<file path="src/rtl/audio_serializer_if.sv">
// audio_serializer_if: mixer-side sample handshake plus the I2S output pins.
interface audio_serializer_if #(parameter int WIDTH = 24);
  logic             enable;
  logic [WIDTH-1:0] sample_in;
  logic             sample_req;
  logic             bclk;
  logic             lrclk;
  logic             sdata;
  modport master(output enable, sample_in, input sample_req, bclk, lrclk, sdata);
  modport slave(input enable, sample_in, output sample_req, bclk, lrclk, sdata);
endinterface

</file>
<file path="src/rtl/audio_serializer.sv">
// audio_serializer: mono I2S transmitter, 32-bit slots, one sample latched per 64-BCLK frame.
module audio_serializer #(
  parameter int CLK_DIV = 4,
  parameter int WIDTH   = 24
) (
  input logic               clock,
  input logic               reset,
  audio_serializer_if.slave io
);
  localparam int DW = $clog2(CLK_DIV);
  typedef enum logic [1:0] {IDLE, RUN, DRAIN} state_t;
  state_t           state, state_n;
  logic [DW-1:0]    div;
  logic [5:0]       s;
  logic             bclk, req, tick, fall, wrap, latch;
  logic [WIDTH-1:0] sample;
  logic [31:0]      frame;
  always_ff @(posedge clock) state <= reset ? IDLE : state_n;
  always_comb begin
    state_n = state == IDLE ? (io.enable ? RUN : IDLE) :
              state == RUN  ? (io.enable ? RUN : DRAIN) :
              wrap          ? IDLE : (io.enable ? RUN : DRAIN);
  end
  // frame holds the slot image: bit 31 is the one-BCLK I2S delay, then MSB first.
  always_comb begin
    tick  = state != IDLE && div == DW'(CLK_DIV - 1);
    fall  = tick && bclk;
    wrap  = fall && s == 6'd63;
    latch = (state == IDLE && io.enable) || (state == RUN && wrap);
    frame = 32'(sample) << (31 - WIDTH);
  end
  always_ff @(posedge clock) begin
    if (reset || state == IDLE) begin
      div  <= '0;
      bclk <= 1'b0;
      s    <= '0;
    end else begin
      div  <= tick ? '0 : div + DW'(1);
      bclk <= bclk ^ tick;
      s    <= s + 6'(fall);
    end
    req <= !reset && latch;
    if (reset) sample <= '0;
    else if (latch) sample <= io.sample_in;
  end
  assign io.sample_req = req;
  assign io.bclk       = bclk;
  assign io.lrclk      = s[5];
  assign io.sdata      = frame[~s[4:0]];
endmodule

</file>
<file path="src/flat_wrapper.sv">
// flat-port wrapper written by rule: the top's interface ports become plain ports
module audio_serializer_flat 
#(
  parameter int CLK_DIV = 4,
  parameter int WIDTH   = 24
)
  (clock, reset, io_enable, io_sample_in, io_sample_req, io_bclk, io_lrclk, io_sdata);
  audio_serializer_if #(.WIDTH(WIDTH)) io_i ();
  input logic clock;
  input logic reset;
  input wire logic [$bits(io_i.enable)-1:0] io_enable;
  input wire logic [$bits(io_i.sample_in)-1:0] io_sample_in;
  output wire logic [$bits(io_i.sample_req)-1:0] io_sample_req;
  output wire logic [$bits(io_i.bclk)-1:0] io_bclk;
  output wire logic [$bits(io_i.lrclk)-1:0] io_lrclk;
  output wire logic [$bits(io_i.sdata)-1:0] io_sdata;
  assign io_i.enable = io_enable;
  assign io_i.sample_in = io_sample_in;
  assign io_sample_req = io_i.sample_req;
  assign io_bclk = io_i.bclk;
  assign io_lrclk = io_i.lrclk;
  assign io_sdata = io_i.sdata;
  audio_serializer #(.CLK_DIV(CLK_DIV), .WIDTH(WIDTH)) u_core (.clock(clock), .reset(reset), .io(io_i));
endmodule
</file>
<file path="config.mk">
export PLATFORM = asap7
export DESIGN_NAME = audio_serializer_flat
export DESIGN_NICKNAME = d
export VERILOG_FILES = /design/src/rtl/audio_serializer_if.sv /design/src/rtl/audio_serializer.sv /design/src/flat_wrapper.sv
export SDC_FILE = /design/constraint.sdc
export NUM_CORES = 1
export LEC_CHECK = 0
export BUFFER_PORTS_ARGS = -buffer_cell BUFx2_ASAP7_75t_R
export CORE_MARGIN = 2.5
export CORE_UTILIZATION = 51
export CORNER = BC
export DETAILED_ROUTE_END_ITERATION = 6
export PLACE_DENSITY = 0.82
export SLEW_MARGIN = 20
export SYNTH_ARGS = -nofsm -noshare
export SYNTH_HDL_FRONTEND = slang
export SYNTH_SLANG_ARGS = --single-unit
</file>
<file path="constraint.sdc">
# times in ps, capacitances in fF
create_clock -name clock -period 260 [get_ports clock]
set_clock_uncertainty 10 [all_clocks]
set_input_delay 13 -clock clock [delete_from_list [all_inputs] [get_ports clock]]
set_output_delay 13 -clock clock [all_outputs]
set_load 3 [all_outputs]
</file>
==> results of run 1 <==
## critical path: stages, from the launching register on
cell	delay, ps
DFFHQNx1	45
BUFx4f	22
INVx1	16
OA211x2	29
OA33x2	25
AND3x1	13
OA22x2	18
BUFx2	17
## logic make-up after synthesis
kind of cell / count (synthesis)
DFF: 36
buffers and inverters: 35
xor gates and xnor gates: 4
AOI/OAI and AO/OA: 46
and+or+nand+nor: 66
## layout by cell type, fill, tap and decap left out, drive strengths merged
cell / count
AND3: 8
BUF: 101
XNOR2: 3
DFFHQN: 36
NOR2: 2
OR3: 6
AND2: 6
OA211: 35
OR4: 3
OA22: 1
OAI21: 4
OA21: 4
AO211: 1
XOR2: 1
OA33: 1
OR2: 2
INV: 22
NAND2: 39
## power breakdown
| part | leakage [uW] | switching [uW] | internal (uW) |
|---|---|---|---|
| Clock | 0.000391 | 67.1 | 44.9 |
| Sequential | 0.00588 | 10.3 | 222 |
| Combinational | 0.0142 | 28.8 | 46.5 |
## per-stage QoR
stage | std cells | instance area (sq um) | hold slack, ps
2_1_floorplan | 187 | 25.0 | -0.600
3_3_place_gp | 261 | 27.8 | 16.1
3_5_place_dp | 261 | 27.8 | 16.5
4_1_cts | 323 | 32.3 | 2.15
5_1_grt | 325 | 32.6 | 1.71
6_report | 325 | 32.6 | 3.97
## cell usage after synthesis, types with 3 or more instances
cell      number  share of area
XNOR2x2        3          0.019
OR4x1          3          0.012
OA21x2         4          0.016
BUFx2          5          0.015
DFFHQNx1      36           0.42
AND3x1         8          0.028
OAI21x1        4          0.019
NAND2x1       39           0.14
OR3x1          6          0.021
INVx1         22          0.039
BUFx4f         3          0.014
AND2x2         6          0.021
OA211x2       35           0.16
## flip-flops by register name (all words and copies together), names as in the netlist
name,count
u_core.sample,24
u_core.io.sample_req,1
u_core.state,2
u_core.div,2
u_core.s,6
u_core.io.bclk,1
## metal layers
layer  track usage  vias to the layer above  wire length (microns)
M5          0.0248                        0                     37
M3          0.0822                       89                    237
M4          0.0251                       27                     49
M1               -                      805                      -
M6               0                        0                      0
M2          0.0737                      986                    161
M7               0                        -                      0
## layout make-up
cell class / instances / share of cell area
inverters: 22 / 0.0296
repair buffers: 93 / 0.217
well taps: 50 / 0.0448
flip-flops and latches: 36 / 0.323
clock buffers: 8 / 0.0193
multi-input cells: 116 / 0.367
## how the worst min path moves through the flow
stage,from,end
after floorplan,reset,u_core.io.sample_req
after global placement,reset,u_core.io.sample_req
after detailed placement,reset,u_core.io.sample_req
after CTS,io_enable,u_core.state[1]
after global routing,io_enable,u_core.state[1]
final,io_enable,u_core.state[1]
## repair_timing
action,in CTS,in global routing
gates resized for setup,0,2
setup endpoints to repair,0,1
endpoints found under the hold margin,27,0
hold buffers,54,0
setup buffers,0,2
==> results.yml, run 1 <==
flow_run:
  maxCapViolations: 0
setup_path:
  reg2reg_from: "u_core.s[0]"
  reg2reg_slack_ps: 32
  critPathLaunch: "u_core.s[1]"
  cp-endpoint: "io_sdata"
  cp.arrival_ps: 226
  ff2ff_path_depth: 7
  worst-path-max-fanout: 14
  critPathRequiredTime_ps: 237
  cp-end-kind: "output port"
  cp-start-kind: "flip-flop"
  criticalPathCategory: "flip-flop to output port"
  r2r_end: "u_core.sample[4]"
placed_design:
  pre_cts_slack_ps: 42.8
  place_congestion: 0.495
  dp_hpwl_microns: 333
  io_buffers: 30
synth:
  syn-cell-area_sq_um: 25.0
  synth_cell_types: 22
  ys_ff_latch: 36
  yosysSeqAreaShare: 0.421
  synth_cells: 187
  synth.avg_cell_area_sq_um: 0.133
  yosysWarnings: 1
  synth_top_flop_cell: "DFFHQNx1"
  synth_compound_area_frac: 0.220
  async_reset_ff_frac: 0
  syn_nets: 214
  synthXorXnorAreaFrac: 0.0257
  yosys.area_share.simple: 0.233
  synth_comb_area_leader: "simple AND/OR/NAND/NOR gates"
  synthAdderAreaFrac: 0
hold_path:
  holdPathStages: 5
  holdCritPathClass: "primary input to flip-flop"
sta:
  finalCritPeriodShare: 0.959
  slew_viol_final: 0
  post-route-min-period_ps: 249
  worst_slew_margin_rel: 0.686
  hold_viol: 0
  setup_violations: 0
  worst_slew_pin_slew_ps: 100
  setup_tns_ps: 0
  rsz0062_at_grt: "false"
  fmax_ghz: 4.01
  fin_ws_ps: 10.6
clock_network:
  cts_buffers: 5
  clock_sinks: 36
  cts.reportedPaths.clkPinSlew_ps: 23
  cts_root_buf: "BUFx2"
  htreeDepth: 2
  cts_tree: "done"
  clock_latency_ps: 38
  cts_buffer_depth: 2
layout:
  seqCellArea_sq_um: 10.5
  n_fill_cell: 234
  antenna_cells: 0
  final_core_util: 0.698
  multi_input_area_sq_um: 11.9
  area_growth_pct: 30.4
  fin_nets: 301
  drive_above_1_share: 0.567
floorplanning:
  initial_core_util: 0.535
  die-area_sq_um: 144
  ios: 31
  die_h_microns: 12.0
  die_w_microns: 12.0
  core_sq_um: 46.7
  num_rows: 25
route:
  wl_per_cell_microns: 1.50
  routed_wl_microns: 486
  post-route-drc-count: 0
  post_drt_via_cell_ratio: 5.87
  drt-pass1-iter-count: 3
  vias: 1907
  final_antenna_net_count: 0
  drt_iter0_drc: 27
power_and_ir_drop:
  leakagePower_uw: 0.0204
  power.total_uw: 420
  ir_drop_mv: 3.06
  power_density_nw_per_um2: 12900
global_routing:
  grt_start_max_net_pins: 26
  grt_use_total: 0.0420
  grt_pass1_vias: 1839
  grt_first_pass_wirelength_microns: 799
  grt.overflow.total: 0
outcome:
  status: "completed"
Note: power is estimated with default switching activity, not from simulation.
==> run 2, diff against run 1 <==
CORE_UTILIZATION = 36   (was 51)
GPL_ROUTABILITY_DRIVEN = 0   (was unset)
PLACE_DENSITY = 0.65   (was 0.82)
==> run 2 against run 1 <==
Compared with the run above:
- die area rose by 23%
- critical path type unchanged
- setup slack got worse by 1.5 ps
- global-route usage fell by 0.73 points
- clock power rose by 63%
- first-iteration DRC count rose by 130%
- final cell count rose by 3.1%
- clock-buffer cell count fell by 1
- sequential cell count did not move
==> results.yml, run 2 (synthesis gave the netlist of run 1 again) <==
floorplanning:
  ios: 31
  core_sq_um: 66.9
  die_h_microns: 13.3
  num_rows: 30
  die_w_microns: 13.3
  initial_core_util: 0.373
  die-area_sq_um: 178
setup_path:
  critPathLaunch: "u_core.s[0]"
  worst-path-max-fanout: 11
  cp-end-kind: "output port"
  ff2ff_path_depth: 6
  cp.arrival_ps: 228
  r2r_end: "u_core.sample[10]"
  reg2reg_from: "u_core.div[0]"
  reg2reg_slack_ps: 43
  critPathRequiredTime_ps: 237
  cp-endpoint: "io_sdata"
  criticalPathCategory: "flip-flop to output port"
  cp-start-kind: "flip-flop"
sta:
  worst_slew_pin_slew_ps: 106
  worst_slew_margin_rel: 0.668
  hold_viol: 0
  slew_viol_final: 0
  post-route-min-period_ps: 251
  fmax_ghz: 3.99
  fin_ws_ps: 9.18
  rsz0062_at_grt: "false"
  setup_tns_ps: 0
  setup_violations: 0
  finalCritPeriodShare: 0.965
clock_network:
  htreeDepth: 2
  cts_tree: "done"
  cts_buffers: 5
  clock_sinks: 36
  cts_buffer_depth: 2
  cts.reportedPaths.clkPinSlew_ps: 27
  cts_root_buf: "BUFx2"
  clock_latency_ps: 39
global_routing:
  grt_pass1_vias: 1814
  grt.overflow.total: 0
  grt_first_pass_wirelength_microns: 808
  grt_start_max_net_pins: 26
  grt_use_total: 0.0347
layout:
  multi_input_area_sq_um: 11.9
  antenna_cells: 0
  seqCellArea_sq_um: 10.5
  regMostFlops: "u_core.sample"
  reg.largest.list: "u_core.sample: 24 flops, u_core.s: 6 flops"
  layout_common_cells: "BUFx2, NAND2x1, OA211x2, DFFHQNx1, INVx1"
  n_fill_cell: 346
  fin_nets: 301
  final_common_cell: "BUFx2"
  area_growth_pct: 33.6
  drive_above_1_share: 0.567
  largest_reg_flops: 24
placed_design:
  dp_hpwl_microns: 348
  io_buffers: 30
  pre_cts_slack_ps: 42.7
route:
  post-route-drc-count: 0
  drt_iter0_drc: 63
  vias: 1867
  m4_length_microns: 38
  post_drt_via_cell_ratio: 5.57
  wl_per_cell_microns: 1.48
  drt-pass1-iter-count: 3
  wl_m3_microns: 245
  final_antenna_net_count: 0
  routed_wl_microns: 497
  wl_m2_microns: 188
  topRoutingLayerUsed: "M5"
hold_path:
  holdCritPathClass: "primary input to flip-flop"
outcome:
  status: "completed"
flow_run:
  maxCapViolations: 0
power_and_ir_drop:
  ir_drop_mv: 2.90
  power_density_nw_per_um2: 14700
  leakagePower_uw: 0.0209
## run 2: changes by cell type in the layout (fill, tap and decap cells not counted), sizes merged
cell  delta
BUF      -1
INV      +1
## run 2: through the flow
| stage | std cells | hold slack [ps] | total power, uW | instance area [sq um] | util |
|---|---|---|---|---|---|
| global placement | 271 | 16.3 | 298 | 28.1 | 0.419 |
| global route | 335 | 2.50 | 502 | 33.3 | 0.498 |
| CTS | 334 | 3.83 | 493 | 33.2 | 0.496 |
| floorplan | 187 | -0.600 | 288 | 25.0 | - |
| finish | 335 | 4.76 | 491 | 33.3 | 0.498 |
| detailed placement | 271 | 16.0 | 298 | 28.1 | 0.419 |
## run 2: final cells by class
cell class | count | area share
clock buffers | 7 | 0.0310
clock inverters | 1 | 0.00219
inverters | 22 | 0.0289
multi-input cells | 116 | 0.358
flip-flops and latches | 36 | 0.315
well taps | 60 | 0.0525
repair buffers | 93 | 0.212
## run 2: critical path, stage by stage, from the launching register on
cell and delay [ps]:
DFFHQNx2 56, BUFx4f 23, NAND2x1 7, OA211x2 27, OA33x2 25, AND3x1 12
OA22x2 18, BUFx2 17
## run 2: worst min-delay path by stage
stage	from	to	slack [ps]	cells past startpoint
after floorplan	reset	u_core.io.sample_req	-0.6	1
after global placement	reset	u_core.io.sample_req	16	2
after detailed placement	reset	u_core.io.sample_req	16	2
after CTS	io_sample_in[1]	u_core.sample[1]	4	4
after global routing	io_sample_in[8]	u_core.sample[8]	2	4
final	io_sample_in[17]	u_core.sample[17]	5	4
## run 2: layer usage
metal  GRT usage  vias to the layer above
M1             -                      805
M2        0.0670                      978
M3        0.0682                       60
M4        0.0193                       24
M5        0.0147                        0
M6             0                        0
M7             0                        -
## run 2: timing repair
action	in CTS	in global routing
setup buffers	0	1
endpoints found under the hold margin	27	0
gates resized for setup	1	2
setup endpoints to repair	1	1
hold buffers	55	0
## run 2: report_power, final
group / switching [uW] / leakage, uW / internal, uW
Clock: 77.2 / 0.000951 / 105
Sequential: 10.4 / 0.00588 / 222
Combinational: 28.8 / 0.0141 / 46.8
Total: 116 / 0.0209 / 374
==> run 3, diff against run 2 <==
clock period = 250 ps   (was 260 ps; I/O delays follow)
==> run 3 against run 2 <==
Compared with the run above:
- register-to-register slack got worse by 17 ps
- combinational power increased by 3%
- critical path type unchanged
- routed wire length decreased by 2.8%
- total power decreased by 11%
- largest cell class unchanged
==> results.yml, run 3 (synthesis gave the netlist of run 1 again) <==
setup_path:
  cp_slowest_cell: "DFFHQNx1"
  cp_slowest_stage_delay_ps: 44
  cp.arrival_ps: 220
  cp-endpoint: "io_sdata"
  reg2reg_slack_ps: 26
  worst-path-max-fanout: 14
  ff2ff_path_depth: 7
  reg2reg_from: "u_core.s[0]"
  criticalPathCategory: "flip-flop to output port"
  critPathLaunch: "u_core.s[1]"
  cp-end-kind: "output port"
  cp-start-kind: "flip-flop"
  critPathRequiredTime_ps: 228
  r2r_end: "u_core.sample[19]"
  path_cells: "BUFx6f > INVx1 > OA211x2 > OA33x2 > AND3x1 > OA22x2 > BUFx2"
sta:
  slew_viol_final: 0
  post-route-min-period_ps: 243
  setup_violations: 0
  rsz0062_at_grt: "false"
  fin_ws_ps: 7.06
  finalCritPeriodShare: 0.972
  hold_viol: 0
  worst_slew_margin_rel: 0.673
  fmax_ghz: 4.12
  setup_tns_ps: 0
  worst_slew_pin_slew_ps: 104
  whs_ps: 2.30
layout:
  regMostFlops: "u_core.sample"
  final_area_sq_um: 33.0
  antenna_cells: 0
  area_growth_pct: 32.2
  reg.largest.list: "u_core.sample: 24 flops, u_core.s: 6 flops"
  final_common_cell: "BUFx2"
  fin_nets: 303
  drive_above_1_share: 0.565
  n_fill_cell: 363
  layout_common_cells: "BUFx2, NAND2x1, DFFHQNx1"
  largest_reg_flops: 24
floorplanning:
  die-area_sq_um: 178
  die_w_microns: 13.3
  die_h_microns: 13.3
  core_sq_um: 66.9
  initial_core_util: 0.373
  ios: 31
  num_rows: 30
power_and_ir_drop:
  p_sw_frac: 0.254
  netSwitchingPower_uw: 111
  combinationalPowerShare: 0.178
  power_density_nw_per_um2: 13200
  ir_drop_mv: 2.76
  power_frac_clock: 0.268
  internal_power_uw: 325
  leakagePower_uw: 0.0209
  power.total_uw: 436
  p_seq_frac: 0.554
route:
  vias: 1912
  wl_m3_microns: 223
  drt-pass1-iter-count: 4
  post_drt_via_cell_ratio: 5.69
  m4_length_microns: 42
  routed_wl_microns: 483
  wl_m2_microns: 181
  final_antenna_net_count: 0
  drt_iter0_drc: 48
  post-route-drc-count: 0
  wl_per_cell_microns: 1.44
global_routing:
  grt_start_max_net_pins: 26
  grt_first_pass_wirelength_microns: 816
  grt_pass1_vias: 1893
  grt.overflow.total: 0
  grt_use_total: 0.0342
hold_path:
  holdCritPathClass: "primary input to flip-flop"
  worstHoldStart: "io_enable"
clock_network:
  cts.reportedPaths.clkPinSlew_ps: 22
  cts_buffer_depth: 2
  cts_tree: "done"
  cts_buffers: 5
  htreeDepth: 2
  clock_sinks: 36
  clock_latency_ps: 38
  cts_root_buf: "BUFx2"
placed_design:
  dp_hpwl_microns: 341
  pre_cts_slack_ps: 32.5
  io_buffers: 30
  placed_cell_area_sq_um: 28.0
outcome:
  status: "completed"
flow_run:
  maxCapViolations: 0
==> run 3: cell count changes in the layout (fill, tap and decap cells not counted), sizes merged <==
cell  previous run  this run
BUF            100       102
INV             23        22
==> run 3: power groups by stage <==
stage | Combinational (uW) | Clock, uW | Sequential [uW]
floorplan | 50.2 | 0 | 249
global placement | 58.7 | 0 | 250
detailed placement | 59.2 | 0 | 250
CTS | 77.5 | 119 | 242
global route | 81.9 | 125 | 243
finish | 77.5 | 117 | 242
==> run 3: cell type report <==
cell class / instances / area (sq um) / area share
tap: 60 / 1.75 / 0.0530
clock buffer: 7 / 0.598 / 0.0181
sequential: 36 / 10.5 / 0.318
timing repair buffer: 95 / 7.26 / 0.220
multi-input combinational: 116 / 11.9 / 0.362
inverter: 22 / 0.962 / 0.0292
==> run 3: worst min path at each step <==
| stage | to | slack (ps) | cells past startpoint |
|---|---|---|---|
| finish | u_core.state[1] | 2 | 5 |
| global route | u_core.state[1] | 0.6 | 5 |
| CTS | u_core.state[1] | 1 | 5 |
| detailed placement | u_core.io.sample_req | 16 | 2 |
| global placement | u_core.io.sample_req | 16 | 2 |
| floorplan | u_core.io.sample_req | -1 | 1 |
==> run 3: repair_timing <==
action                                 in CTS  in global routing
setup buffers                               2                  2
hold buffers                               54                  0
setup endpoints to repair                   1                  1
resized for setup                           1                  3
endpoints found under the hold margin      27                  0
==> run 3: critical path, delay by kind of cell, from the launching register on <==
family          cells  cell delay (ps)
simple gates        1               12
compound gates      3               72
flops               1               44
buf+inv             3               50
==> run 3: metal layers <==
layer / share of wire / up-vias / track usage
M7: 0 / - / 0
M6: 0 / 0 / 0
M5: 0.075 / 0 / 0.0161
M4: 0.087 / 24 / 0.0202
M3: 0.46 / 70 / 0.0625
M2: 0.37 / 1010 / 0.0693
M1: - / 808 / -
==> run 3: per-stage QoR <==
| step | instances | util |
|---|---|---|
| 2_1_floorplan | 187 | - |
| 3_3_place_gp | 271 | 0.419 |
| 3_5_place_dp | 271 | 0.419 |
| 4_1_cts | 334 | 0.489 |
| 5_1_grt | 336 | 0.493 |
| 6_report | 336 | 0.493 |
